==> src/rtl/de_sel_pkg.sv <==
// Shared constants and state encoding for the de_selector14 sequencer.
// Imported by the arbiter and the sequencer top.
package de_sel_pkg;

  localparam int NCH   = 4;
  localparam int SEL_W = 2;
  localparam int CNT_W = 4;

  typedef enum logic [1:0] {
    ST_IDLE = 2'd0,
    ST_XFER = 2'd1,
    ST_GAP  = 2'd2
  } state_t;

endpackage

==> src/rtl/rr_pick4.sv <==
// Round-robin picker: first set bit of elig searching upward
// from last+1, wrapping modulo 4.
module rr_pick4
  import de_sel_pkg::*;
(
  input  logic [NCH-1:0]   elig,
  input  logic [SEL_W-1:0] last,
  output logic [SEL_W-1:0] pick,
  output logic             found
);

  logic [SEL_W-1:0] w_idx;

  always_comb begin
    pick  = '0;
    found = 1'b0;
    w_idx = '0;
    for (int i = 1; i <= NCH; i++) begin
      // 2-bit add wraps naturally; i=4 lands back on last
      w_idx = last + SEL_W'(i);
      if (!found && elig[w_idx]) begin
        pick  = w_idx;
        found = 1'b1;
      end
    end
  end

endmodule

==> src/rtl/de_selector14_sched.sv <==
// Burst/round-robin sequencer driving the select and data
// inputs of the de_selector14 1-to-4 demux.
module de_selector14_sched
  import de_sel_pkg::*;
#(
  parameter int BURST_LEN  = 4,
  parameter int GAP_CYCLES = 1
) (
  input  logic           iCLK,
  input  logic           iRST_N,
  input  logic           iValid,
  input  logic           iData,
  input  logic [NCH-1:0] iReady,
  input  logic [NCH-1:0] iEn,
  output logic           oAccept,
  output logic           oS1,
  output logic           oS0,
  output logic           oC,
  output logic [NCH-1:0] oGrant,
  output logic           oBusy
);

  localparam logic [CNT_W-1:0] LAST_BEAT =
    CNT_W'(BURST_LEN - 1);
  localparam logic [2:0] GAP_LAST =
    3'(GAP_CYCLES - 1);
  localparam state_t ST_END =
    (GAP_CYCLES == 0) ? ST_IDLE : ST_GAP;

  state_t           r_state;
  state_t           w_nxt;
  logic [SEL_W-1:0] r_sel;
  logic [SEL_W-1:0] r_last;
  logic [SEL_W-1:0] w_pick;
  logic [CNT_W-1:0] r_cnt;
  logic [2:0]       r_gcnt;
  logic [NCH-1:0]   r_grant;
  logic [NCH-1:0]   w_elig;
  logic             r_c;
  logic             r_busy;
  logic             w_found;
  logic             w_en_g;
  logic             w_beat;

  assign w_elig = iReady & iEn;
  assign w_en_g = iEn[r_sel];
  assign w_beat = iValid & oAccept;

  rr_pick4 u_pick (
    .elig  (w_elig),
    .last  (r_last),
    .pick  (w_pick),
    .found (w_found)
  );

  always_ff @(posedge iCLK or negedge iRST_N) begin
    if (!iRST_N) begin
      r_state <= ST_IDLE;
      r_busy  <= 1'b0;
    end else begin
      r_state <= w_nxt;
      r_busy  <= (w_nxt != ST_IDLE);
    end
  end

  // Losing the channel enable aborts the burst without a beat
  always_comb begin
    w_nxt = r_state;
    unique case (r_state)
      ST_IDLE:
        if (iValid && w_found) w_nxt = ST_XFER;
      ST_XFER:
        if ((w_beat && r_cnt == LAST_BEAT) || !w_en_g)
          w_nxt = ST_END;
      ST_GAP:
        if (r_gcnt == GAP_LAST) w_nxt = ST_IDLE;
      default:
        w_nxt = ST_IDLE;
    endcase
  end

  always_comb begin
    oAccept = (r_state == ST_XFER)
            && iReady[r_sel] && w_en_g;
  end

  always_ff @(posedge iCLK or negedge iRST_N) begin
    if (!iRST_N) begin
      r_sel   <= '0;
      r_last  <= SEL_W'(NCH - 1);
      r_cnt   <= '0;
      r_gcnt  <= '0;
      r_grant <= '0;
      r_c     <= 1'b0;
    end else begin
      // oC is forced low on every non-beat edge, incl. select changes
      r_c    <= w_beat & iData;
      r_gcnt <= (r_state == ST_GAP) ? r_gcnt + 1'b1 : '0;
      if (r_state == ST_IDLE && w_nxt == ST_XFER) begin
        r_sel   <= w_pick;
        r_last  <= w_pick;
        r_grant <= NCH'(1) << w_pick;
        r_cnt   <= '0;
      end
      if (w_beat)
        r_cnt <= (r_cnt == LAST_BEAT) ? '0 : r_cnt + 1'b1;
      if (r_state != ST_IDLE && w_nxt == ST_IDLE)
        r_grant <= '0;
    end
  end

  assign oS1    = r_sel[1];
  assign oS0    = r_sel[0];
  assign oC     = r_c;
  assign oGrant = r_grant;
  assign oBusy  = r_busy;

endmodule

==> config.mk <==
export PLATFORM = ihp-sg13g2
export DESIGN_NAME = de_selector14_sched
export DESIGN_NICKNAME = d
export VERILOG_FILES = /design/src/rtl/de_sel_pkg.sv /design/src/rtl/rr_pick4.sv /design/src/rtl/de_selector14_sched.sv
export SDC_FILE = /design/constraint.sdc
export NUM_CORES = 1
export LEC_CHECK = 0
export BUFFER_PORTS_ARGS = -buffer_cell sg13g2_buf_1
export CELL_PAD_IN_SITES_DETAIL_PLACEMENT = 0
export CELL_PAD_IN_SITES_GLOBAL_PLACEMENT = 1
export CORE_UTILIZATION = 47
export DETAILED_ROUTE_END_ITERATION = 7
export PLACE_DENSITY_LB_ADDON = 0.12
export SETUP_SLACK_MARGIN = 0.1
export SLEW_MARGIN = 10
export SYNTH_ARGS = -nofsm -noshare
export SYNTH_HDL_FRONTEND = slang
export SYNTH_HIERARCHICAL = 1
export SYNTH_SLANG_ARGS = --single-unit
==> constraint.sdc <==
create_clock -name iCLK -period 3.2 [get_ports iCLK]
set_input_delay 0 -clock iCLK [delete_from_list [all_inputs] [get_ports iCLK]]
set_output_delay 0 -clock iCLK [all_outputs]
set_load 0.01 [all_outputs]
* After elaboration in Yosys (flattened, before gate mapping)
Cells that the tools add are included.
Cells by class: $add $sub $neg 5, multipliers 0, div/mod/pow operators 0, order comparisons 5, equal/unequal tests 4, shift-type cells 1, mux-type cells 30, bitwise logic cells 3, reductions and logical operators 21
Operators by type and width (number):
- 4-bit 2-to-1 mux | 5
- 2-bit by 3-bit < comparator with 1-bit output, second input constant | 5
- 2-bit 2-to-1 mux | 7
- 1-bit binary-select mux with 2-bit select | 6
- 1-bit 2-to-1 mux | 10
- 1-bit logical AND | 9
- 2-bit nonzero test | 4
- 2-bit case mux with 3 select lines | 1
- 2-bit adder, second input constant | 2
- 4-bit by 1-bit adder with 4-bit output, second input constant | 1
- 4-bit AND | 1
- 2-bit by 1-bit == test with 1-bit output, second input constant | 2
- 4-bit by 2-bit == test with 1-bit output, second input constant | 1
- 1-bit zero test | 4
- 2-bit zero test | 2
- 1-bit by 2-bit left shift with 4-bit output, first input constant | 1
- 3-bit by 1-bit adder with 3-bit output, second input constant | 1
- 3-bit zero test | 1
- 3-bit 2-to-1 mux | 1
- 2-bit by 1-bit adder with 2-bit output, second input constant | 1
- 1-bit AND | 2
- 2-bit == test, second input constant | 1
- 1-bit logical OR | 1
Storage, ports and cells: register bits after elaboration 19, bits in latches 0, memory bits (writable) 0, memory bits (read-only) 0, input port bits 12, logic and storage cells 77, memories kept 0

* Depth between registers and ports, before layout
Gate-level depths: netlist of the first run.
word-level depth 20, depth in mapped cells 6, gate-level depth less buffers 6

* Cells and area by module
Netlist of the first run, hierarchy kept.
Modules (own cells, without submodules):
- de_selector14_sched | times used 1, cells an instance 98, area each 1716.4 um^2
- rr_pick4 | times used 1, cells an instance 15, area each 148.7 um^2

* Least setup slack after synthesis of the first run
Ideal clock, no wire load.
kind register to register, from register r_sel[1], to register r_cnt[1], arrival 1005 ps, path slack 2076 ps, stages on the path, launching flop included 7, buffers on the path 1, period minus slack after synthesis 1124 ps, path through dfrbpq_1 > mux2_1 > and4_1 > o21ai_1 > buf_4 > mux2_1 > a21o_1
On the way: cells in the longest elaborated chain, start to end 12, elaborated cells between the ends (all ways) 16
RTL lines:
- start, declared | line de_selector14_sched.sv:32 | logic [SEL_W-1:0] r_sel;
- start signal, assigned | line de_selector14_sched.sv:100 | r_sel <= w_pick;
- 1-bit binary-select mux with 2-bit select | line de_selector14_sched.sv:84 | && iReady[r_sel] && w_en_g;
- 1-bit 2-to-1 mux (not written as such) | line de_selector14_sched.sv:84
- 1-bit logical AND (2 in a row) | line de_selector14_sched.sv:84
- 1-bit AND | line de_selector14_sched.sv:47 | assign w_beat = iValid & oAccept;
- 1-bit logical AND | line de_selector14_sched.sv:73 | if ((w_beat && r_cnt == LAST_BEAT) || !w_en_g)
- 1-bit logical OR | line de_selector14_sched.sv:73
- 2-bit 2-to-1 mux | line de_selector14_sched.sv:73
- 2-bit case mux with 3 select lines | line de_selector14_sched.sv:69 | unique case (r_state)
- 2-bit by 1-bit == test with 1-bit output | line de_selector14_sched.sv:99 | if (r_state == ST_IDLE && w_nxt == ST_XFER) begin
- 1-bit logical AND | line de_selector14_sched.sv:99
- 2-bit nonzero test (no source line)
- end signal, assigned | line de_selector14_sched.sv:106 | r_cnt <= (r_cnt == LAST_BEAT) ? '0 : r_cnt + 1'b1;
- end, declared | line de_selector14_sched.sv:35 | logic [CNT_W-1:0] r_cnt;
Several ways; a longest one is shown, not always the timed one. The select of a mux whose other input is x is not followed. A chain may end at the register's enable or synchronous reset.

* Worst setup path after layout of the first run
from register r_sel[1], to register r_cnt[0]
Same word-level chain as after synthesis.

==> summary.txt, run 1 <==
CTS
  – Clock Sink Count: 19
  – Clk root buf: buf_2
  – Post-CTS Setup Inserts: 0
  – TritonCTS Buffers: 5
  – Htree depth: 2
  – Maximum root-to-sink buffer count: 2
  – TritonCTS clock tree: done
  – Clk slew on worst S/H paths: 0.06 ns
  – Clock insertion delay at the later pin of the skew report: 0.19 ns

Final layout
  – Design area: 2080 sq um
  – Ratio of cells with drive above 1 in the final layout: 0.0423
  – Commonest non-fill, non-tap cells in the layout: buf_1 (25), dfrbpq_1 (19), o21ai_1 (11), nor2_1 (10), inv_1 (9)
  – Most common cell after layout, fill and taps aside: buf_1
  – Fin nets: 155
  – Post-Layout Cell Count: 142
  – # diodes: 0
  – Area added between synthesis and finish: 11.8%
  – Final core utilization: 0.552
  – Filler Cell Count: 215

Routing
  – Initial DRC count: 33
  – 1st-pass router iterations: 4
  – Post-route ant nets: 0
  – WL/cell: 21.9 um
  – Vias per cell: 6.05
  – Final wirelength: 3.11 mm
  – DR vias: 859
  – Residual DRC: 0

Setup path
  – CP cell instances: mux2_1 -> and4_1 -> o21ai_1 -> buf_1 -> nand3_1 -> o21ai_1
  – Crit start category: register
  – Crit path arrival time: 1.21 ns
  – Worst setup EP type: register
  – Slowest Stage Delay on Critical Path: 0.25 ns
  – Required @ worst endpoint: 3.25 ns
  – Peak fanout along the critical path: 8
  – Slowest stage cell on the critical path: dfrbpq_1
  – Crit path kind: register to register
  – Worst R2R Setup Slack: 2.04 ns
  – Cell mode on critical path: o21ai_1
  – R2r worst-path depth: 6

GRT
  – Gr usage total: 0.0513
  – Initial antenna violation count: 0
  – Vias in the first global route: 881
  – Metal4 usage: 0
  – GR Layer Usage Metal2: 0.121
  – Grt ovf: 0
  – Most Crowded Layer GR: Metal2
  – Largest net degree at the start of global routing: 9
  – GR Util Metal3: 0.0882
  – First-pass GRT wire length: 5.20 mm

Worst hold path
  – Worst Hold Class: input port to register
  – Worst hold path depth: 3

Synth
  – Number of synthesis warnings: 4
  – Syn Inst Count: 113
  – Top FF cell, synth: dfrbpq_1
  – Syn avg cell area: 16.5 sq um
  – Netlist Area Pre-Place: 1870 sq um
  – Post-synth cell types: 27
  – Sequential-to-total area share from yosys stat: 0.499
  – Number of synthesized register bits: 19
  – Synthesized net count: 125

Timing
  – Worst Clk Skew: 0.00849 ns
  – Unrepaired setup endpoints after global routing: no
  – Minimum clock period: 1.16 ns
  – Max-fanout violation count: 0
  – Fmax: 0.863 GHz
  – Slew Viols, Final: 0
  – Setup violations, final: 0
  – Fin crit share: 0.362
  – Least-Margin Pin Slew: 0.404 ns
  – Final setup TNS: 0 ns
  – Max-slew headroom: 0.839
  – Hold violation count in the final report: 0

Floorplanning
  – Tap Cells: 0
  – Die area: 9600 sq um
  – # IOs: 21
  – Die width: 98.0 um
  – FP Rows: 16
  – Initial Util: 0.494
  – Core area: 3770 sq um
  – Die H: 98.0 um

Run
  – MaxCap Viol Count: 0

Place
  – Placed Instances: 135
  – RD Place Congestion: 0.566
  – Port Buf Inserts: 20
  – Total placed instance area: 2020 sq um
  – Detail Placement HPWL: 2.48 mm

Run status
  – Status: finished clean

Pwr
  – Pleak: 113 nW
  – Power Dens Cells: 363 nW/um^2
  – IR drop worst, VDD: 1.60 mV
==> registers in the layout, summed over array words and instances (netlist names) <==
register / flops
oGrant: 4
r_gcnt: 3
r_state: 2
r_sel: 2
r_last: 2
r_cnt: 4
oBusy: 1
oC: 1
==> worst max-delay path: cells and delay by family (launching register included) <==
kind,cells,cell delay (ns)
flip-flops,1,0.25
multiplexers,1,0.19
AO/OA/AOI/OAI,2,0.18
AND/OR/NAND/NOR,2,0.22
buffers and inverters,1,0.19
==> worst paths after layout <==
path | startpoint | to
min in group asynchronous | iRST_N | oBusy$_DFF_PN0_
setup / recovery | r_sel[1]$_DFFE_PN0P_ | r_cnt[0]$_DFFE_PN0P_
max in group asynchronous | iRST_N | oGrant[2]$_DFFE_PN0P_
hold / removal | iValid | oBusy$_DFF_PN0_
hold reg to reg | oGrant[3]$_DFFE_PN0P_ | oGrant[3]$_DFFE_PN0P_
setup reg to reg | r_sel[1]$_DFFE_PN0P_ | r_cnt[0]$_DFFE_PN0P_
==> per-stage QoR <==
stage	total power, mW	hold WS (ns)	worst slack, ns
2_1_floorplan	0.616	0.0839	2.08
3_3_place_gp	0.677	0.157	2.12
3_5_place_dp	0.683	0.149	2.05
4_1_cts	0.765	0.106	2.05
5_1_grt	0.807	0.108	1.92
6_report	0.756	0.108	2.04
==> final cells by class <==
| cell class | count | area, sq um | area share |
|---|---|---|---|
| inverter | 8 | 43.5 | 0.0209 |
| timing repair buffer | 26 | 198 | 0.0949 |
| sequential | 19 | 931 | 0.446 |
| clock inverter | 1 | 5.44 | 0.00261 |
| multi-input combinational | 83 | 862 | 0.413 |
| clock buffer | 5 | 45.4 | 0.0218 |
==> timing repair <==
item / 4_1_cts / 5_1_grt
hold buffers: 1 / 0
setup endpoints to repair: 0 / 0
gates resized for setup: 0 / 0
hold endpoints to repair: 1 / 0
==> power breakdown <==
part           internal, mW  switching, mW
Combinational        0.0999          0.112
Sequential            0.426         0.0380
Clock                0.0320         0.0480
==> synth_stat cells, types with 2 or more instances <==
master,count,area share
a21o_1,2,0.014
a22oi_1,2,0.012
mux2_1,5,0.049
buf_1,2,0.0078
xnor2_1,2,0.016
and2_1,5,0.024
nor2b_1,4,0.019
nand3b_1,2,0.014
a21oi_1,8,0.039
and4_1,2,0.016
nand2_1,8,0.031
nand3_1,7,0.034
nor3_1,4,0.019
inv_1,8,0.023
nor2_1,10,0.039
dfrbpq_1,19,0.50
o21ai_1,11,0.054
nand2b_1,3,0.015
==> cells by family (layout without fill, tap and decap cells) <==
| kind of cell | count (synthesis) | in the layout | synth area share |
|---|---|---|---|
| simple gates | 50 | 50 | 0.244 |
| compound gates | 24 | 24 | 0.125 |
| flops | 19 | 19 | 0.499 |
| buf+inv | 11 | 40 | 0.0389 |
| mux | 6 | 6 | 0.0691 |
| xor+xnor | 3 | 3 | 0.0233 |
==> routing by layer <==
metal	wire length, um	part of all wire
Metal2	1510	0.49
Metal3	1560	0.50
Metal4	43	0.014
Metal5	0	0
(Power assumes the default switching activity.)
==> run 2: changes to the inputs <==
--- a/config.mk
+++ b/config.mk
@@ -8,7 +8,7 @@
 export BUFFER_PORTS_ARGS = -buffer_cell sg13g2_buf_1
 export CELL_PAD_IN_SITES_DETAIL_PLACEMENT = 0
 export CELL_PAD_IN_SITES_GLOBAL_PLACEMENT = 1
-export CORE_UTILIZATION = 47
+export CORE_UTILIZATION = 43
 export DETAILED_ROUTE_END_ITERATION = 7
 export PLACE_DENSITY_LB_ADDON = 0.12
 export SETUP_SLACK_MARGIN = 0.1
==> constraint.sdc (replaced) <==
create_clock -name iCLK -period 1.2 [get_ports iCLK]
set_input_delay 0 -clock iCLK [delete_from_list [all_inputs] [get_ports iCLK]]
set_output_delay 0 -clock iCLK [all_outputs]
set_load 0.01 [all_outputs]
==> summary.txt, run 2 (same netlist as run 1, synthesis figures left out) <==
Timing
  – Worst Clk Skew: 0.00641 ns (-0.00208 ns)
  – Minimum clock period: 1.06 ns (-0.101 ns)
  – Slew Viols, Final: 0 (unchanged)
  – Fmax: 0.945 GHz (+9.5%)
  – Least-Margin Pin Slew: 0.283 ns (-0.121 ns)
  – Final setup TNS: 0 ns (unchanged)
  – Max-slew headroom: 0.887 (+0.0481)
  – Setup violations, final: 0 (unchanged)
  – Max-fanout violation count: 0 (unchanged)
  – Hold violation count in the final report: 0 (unchanged)
  – Post-route setup slack: 0.141 ns (-1.90 ns)
  – Unrepaired setup endpoints after global routing: yes
  – Fin crit share: 0.882 (+0.520)

Floorplanning
  – Initial Util: 0.445 (-0.0496)
  – Die area: 10200 sq um (+5.9%)
  – Core area: 4190 sq um (+11%)
  – Die width: 101 um (+2.9%)
  – Die H: 101 um (+2.9%)
  – FP Rows: 17 (+1)
  – # IOs: 21 (unchanged)
  – Tap Cells: 0 (unchanged)

Pwr
  – Pleak: 132 nW (+17%)
  – Power Dens Cells: 952 nW/um^2 (+160%)
  – IR drop worst, VDD: 11.1 mV (+590%)

Setup path
  – Crit start category: register
  – Cell mode on critical path: mux2_1
  – Worst path top cell family by delay: multiplexers
  – Slowest stage cell on the critical path: dfrbpq_2
  – Slowest Stage Delay on Critical Path: 0.22 ns (-0.03 ns)
  – Required @ worst endpoint: 1.29 ns (-1.96 ns)
  – CP cell instances: mux2_1 -> and4_1 -> o21ai_1 -> mux2_1 -> a21o_1
  – Peak fanout along the critical path: 4 (-4)
  – CP bufs+invs: 0 (-1)
  – Worst setup EP type: register
  – Crit path arrival time: 1.14 ns (-0.07 ns)
  – Crit path kind: register to register

Place
  – Detail Placement HPWL: 2.49 mm (+0.35%)
  – RD Place Congestion: 0.574 (+1.4%)
  – Port Buf Inserts: 20 (unchanged)
  – Dpl ws: 0.0734 ns (-1.98 ns)

GRT
  – Initial antenna violation count: 0 (unchanged)
  – Largest net degree at the start of global routing: 9 (unchanged)
  – First-pass GRT wire length: 5.54 mm (+6.7%)
  – Vias in the first global route: 978 (+11%)
  – Gr usage total: 0.0492 (-0.00213)
  – Grt ovf: 0 (unchanged)

Final layout
  – Register area: 934 sq um (+0.39%)
  – Area added between synthesis and finish: 18.5%
  – # diodes: 0 (unchanged)
  – Filler Cell Count: 248 (+15%)
  – Fin nets: 169 (+9.0%)
  – Commonest non-fill, non-tap cells in the layout: buf_1 (39), dfrbpq_1 (17), o21ai_1 (11), nor2_1 (10)
  – Most common cell after layout, fill and taps aside: buf_1
  – Ratio of cells with drive above 1 in the final layout: 0.0696 (+0.0274)
  – Multi-input gate area: 862 sq um (unchanged)

CTS
  – TritonCTS clock tree: done
  – TritonCTS Buffers: 5 (unchanged)
  – Htree depth: 2 (unchanged)
  – Clock insertion delay at the later pin of the skew report: 0.19 ns (about the same)
  – Clock Sink Count: 19 (unchanged)
  – Maximum root-to-sink buffer count: 2 (unchanged)
  – Clk slew on worst S/H paths: 0.06 ns (about the same)
  – Clk root buf: buf_2

Routing
  – Residual DRC: 0 (unchanged)
  – Post-route ant nets: 0 (unchanged)
  – DR vias: 935 (+8.8%)
  – Vias per cell: 5.92 (-2.2%)
  – 1st-pass router iterations: 4 (unchanged)
  – Final wirelength: 3.25 mm (+4.4%)
  – WL/cell: 20.6 um (-6.2%)
  – Initial DRC count: 43 (+30%)

Run
  – MaxCap Viol Count: 0 (unchanged)

Worst hold path
  – Worst Hold Class: input port to async pin

Run status
  – Status: finished clean
## run 2: cell count changes in the layout (fill, tap and decap cells not counted), sizes merged
| cell | previous run | this run |
|---|---|---|
| buf | 30 | 46 |
## run 2: where the power goes
group          total, mW  switching [mW]  internal, mW
logic              0.620           0.318         0.302
clock network      0.245           0.141         0.104
registers           1.24           0.100          1.14
## run 2: final timing paths
kind                                  startpoint                    end  slack [ns]  cells past startpoint
setup / recovery            r_sel[1]$_DFFE_PN0P_   r_cnt[1]$_DFFE_PN0P_        0.14                      5
hold / removal                            iRST_N  r_last[1]$_DFFE_PN1P_        0.08                      1
setup reg to reg            r_sel[1]$_DFFE_PN0P_   r_cnt[1]$_DFFE_PN0P_        0.14                      5
hold reg to reg            oGrant[0]$_DFFE_PN0P_  oGrant[0]$_DFFE_PN0P_        0.30                      2
max in group asynchronous                 iRST_N  oGrant[2]$_DFFE_PN0P_        0.82                      2
min in group iCLK                         iValid   r_sel[1]$_DFFE_PN0P_        0.15                      3
## run 2: layout make-up
cell class | count | area share
Clock buffer | 7 | 0.0271
Timing Repair Buffer | 40 | 0.137
Multi-Input combinational cell | 83 | 0.390
Sequential cell | 19 | 0.423
Inverter | 8 | 0.0205
Clock inverter | 1 | 0.00246
## run 2: layer usage
metal	vias to the layer above	global-route usage	wire, um
Metal5	-	0	0
Metal4	0	0	54
Metal3	13	0.0840	1670
Metal2	427	0.117	1530
Metal1	495	-	-
## run 2: timing repair
item / 4_1_cts / 5_1_grt
resized for setup: 1 / 3
pin swaps: 1 / 7
endpoints found under the setup margin: 4 / 9
setup buffers: 5 / 7
hold endpoints to repair: 1 / 0
hold buffers: 1 / 0
## run 2: through the flow
stage | cells | utilization | total power, mW | hold WS, ns | cell area, sq um
2_1_floorplan | 113 | - | 1.64 | 0.0839 | 1870
3_3_place_gp | 137 | 0.485 | 1.82 | 0.156 | 2030
3_5_place_dp | 137 | 0.485 | 1.83 | 0.153 | 2030
4_1_cts | 151 | 0.513 | 2.08 | 0.0711 | 2150
5_1_grt | 158 | 0.527 | 2.24 | 0.0596 | 2210
6_report | 158 | 0.527 | 2.10 | 0.0795 | 2210
==> run 3: changes to the inputs <==
--- a/config.mk
+++ b/config.mk
@@ -10,7 +10,7 @@
 export CELL_PAD_IN_SITES_GLOBAL_PLACEMENT = 1
 export CORE_UTILIZATION = 43
 export DETAILED_ROUTE_END_ITERATION = 7
-export PLACE_DENSITY_LB_ADDON = 0.12
+export PLACE_DENSITY = 0.84
 export SETUP_SLACK_MARGIN = 0.1
 export SLEW_MARGIN = 10
 export SYNTH_ARGS = -nofsm -noshare
==> summary.txt, run 3 (same netlist as run 1, synthesis figures left out) <==
Run status
  – Status: finished clean

CTS
  – Clk root buf: buf_2
  – Maximum root-to-sink buffer count: 2 (unchanged)
  – TritonCTS Buffers: 5 (unchanged)
  – TritonCTS clock tree: done
  – Htree depth: 2 (unchanged)
  – Clock Sink Count: 19 (unchanged)
  – Clk slew on worst S/H paths: 0.06 ns (about the same)
  – Clock insertion delay at the later pin of the skew report: 0.20 ns (about the same)

Timing
  – Least-Margin Pin Slew: 0.234 ns (-0.0491 ns)
  – Final setup TNS: 0 ns (unchanged)
  – Post-route setup slack: 0.147 ns (+0.00567 ns)
  – Max-slew headroom: 0.907 (+0.0196)
  – Fmax: 0.950 GHz (+0.54%)
  – Worst hold margin: 0.0668 ns (-0.0127 ns)
  – Hold violation count in the final report: 0 (unchanged)
  – Max-fanout violation count: 0 (unchanged)
  – Setup violations, final: 0 (unchanged)
  – Slew Viols, Final: 0 (unchanged)
  – Worst Clk Skew: 0.00928 ns (+0.00287 ns)
  – Minimum clock period: 1.05 ns (-0.00567 ns)
  – Fin crit share: 0.877 (-0.00473)
  – Unrepaired setup endpoints after global routing: yes

GRT
  – Largest net degree at the start of global routing: 9 (unchanged)
  – Grt ovf: 0 (unchanged)
  – First-pass GRT wire length: 5.07 mm (-8.6%)
  – Gr usage total: 0.0446 (-0.00464)
  – Vias in the first global route: 878 (-10%)
  – Initial antenna violation count: 0 (unchanged)

Routing
  – DR vias: 868 (-7.2%)
  – Metal2 Routed Length: 1.84 mm (+20%)
  – Top Layer Used: Metal4
  – 1st-pass router iterations: 4 (unchanged)
  – Post-route ant nets: 0 (unchanged)
  – Initial DRC count: 80 (+86%)
  – Vias per cell: 5.79 (-2.2%)
  – Residual DRC: 0 (unchanged)
  – Final wirelength: 3.11 mm (-4.1%)
  – Metal3 wire length: 1.23 mm (-26%)
  – WL Metal4: 49 um (-9.3%)
  – WL/cell: 20.8 um (+0.99%)

Final layout
  – Final core utilization: 0.512 (-0.0147)
  – Multi-input gate area: 862 sq um (unchanged)
  – # diodes: 0 (unchanged)
  – Commonest non-fill, non-tap cells in the layout: buf_1 (31), dfrbpq_1 (18), o21ai_1 (11), nor2_1 (10), inv_1 (9)
  – Register area: 933 sq um (-0.19%)
  – Most common cell after layout, fill and taps aside: buf_1
  – Design area: 2150 sq um (-2.8%)
  – Filler Cell Count: 255 (+2.8%)
  – Post-Layout Cell Count: 150 (-5.1%)
  – Ratio of cells with drive above 1 in the final layout: 0.0600 (-0.00962)
  – Fin nets: 161 (-4.7%)
  – Area added between synthesis and finish: 15.2%

Setup path
  – Peak fanout along the critical path: 8 (+4)
  – Worst path top cell family by delay: simple AND/OR/NAND/NOR gates
  – Worst setup EP type: register
  – Crit path arrival time: 1.14 ns (about the same)
  – Crit path kind: register to register
  – CP bufs+invs: 1 (+1)
  – Slowest Stage Delay on Critical Path: 0.22 ns (about the same)
  – Slowest stage cell on the critical path: dfrbpq_1
  – Crit start category: register
  – Required @ worst endpoint: 1.29 ns (about the same)
  – CP cell instances: nor2b_2 -> and4_1 -> o21ai_1 -> buf_2 -> nor3_1 -> a21o_1

Pwr
  – Power Dens Cells: 962 nW/um^2 (+0.97%)
  – PnR Total Power: 2.07 mW (-1.8%)
  – Pleak: 135 nW (+1.9%)
  – IR drop worst, VDD: 11.2 mV (+1.0%)

Floorplanning
  – Core area: 4190 sq um (unchanged)
  – Die H: 101 um (unchanged)
  – # IOs: 21 (unchanged)
  – FP Rows: 17 (unchanged)
  – Die width: 101 um (unchanged)
  – Die area: 10200 sq um (unchanged)
  – Initial Util: 0.445 (unchanged)
  – Tap Cells: 0 (unchanged)

Worst hold path
  – Worst Hold Class: input port to async pin

Run
  – MaxCap Viol Count: 0 (unchanged)

Place
  – RD Place Congestion: 0.455 (-21%)
  – Dpl ws: 0.119 ns (+0.0453 ns)
  – Total placed instance area: 2030 sq um (unchanged)
  – Placed Instances: 137 (unchanged)
  – Detail Placement HPWL: 2.43 mm (-2.4%)
  – Port Buf Inserts: 20 (unchanged)
-- run 3: cell count changes in the layout (fill, tap and decap cells not counted) --
cell,before,now
buf_1,39,31
dfrbpq_1,17,18
dfrbpq_2,2,1
inv_1,8,9
inv_2,1,0
-- run 3: final cells by class --
class                      instances  share of cell area
clock buffer                       7              0.0279
clock inverter                     1             0.00253
inverter                           8              0.0203
multi-input combinational         83               0.401
sequential                        19               0.434
timing repair buffer              32               0.114
-- run 3: path summary, 6_finish.rpt --
path                                       start                     to  slack, ns  cells past startpoint
max in group asynchronous                 iRST_N           oC$_DFF_PN0_       0.84                      2
min                                       iRST_N    r_gcnt[0]$_DFF_PN0_       0.07                      1
max reg2reg                 r_state[0]$_DFF_PN0_   r_cnt[1]$_DFFE_PN0P_       0.15                      6
min reg2reg                oGrant[0]$_DFFE_PN0P_  oGrant[0]$_DFFE_PN0P_       0.30                      2
max                         r_state[0]$_DFF_PN0_   r_cnt[1]$_DFFE_PN0P_       0.15                      6
min in group iCLK                         iValid   r_state[0]$_DFF_PN0_       0.15                      3
-- run 3: power by group --
group          switching [mW]  internal, mW
sequential             0.0998          1.14
clock                   0.138         0.104
combinational           0.303         0.284
total                   0.540          1.53
-- run 3: worst register-to-register path: cells and delay by family (launching register included) --
family | cells | stage delay (ns)
buf+inv | 1 | 0.13
flops | 1 | 0.22
simple gates | 3 | 0.42
compound gates | 2 | 0.18
-- run 3: metal layers --
metal | vias to the layer above | track usage
Metal3 | 10 | 0.0653
Metal4 | 0 | 0
Metal2 | 380 | 0.121
Metal1 | 478 | -
Metal5 | - | 0
-- run 3: what timing repair did --
action / 4_1_cts / 5_1_grt
setup buffers: 0 / 4
setup endpoints to repair: 0 / 8
hold buffers: 1 / 0
endpoints found under the hold margin: 1 / 0
resized for setup: 0 / 2
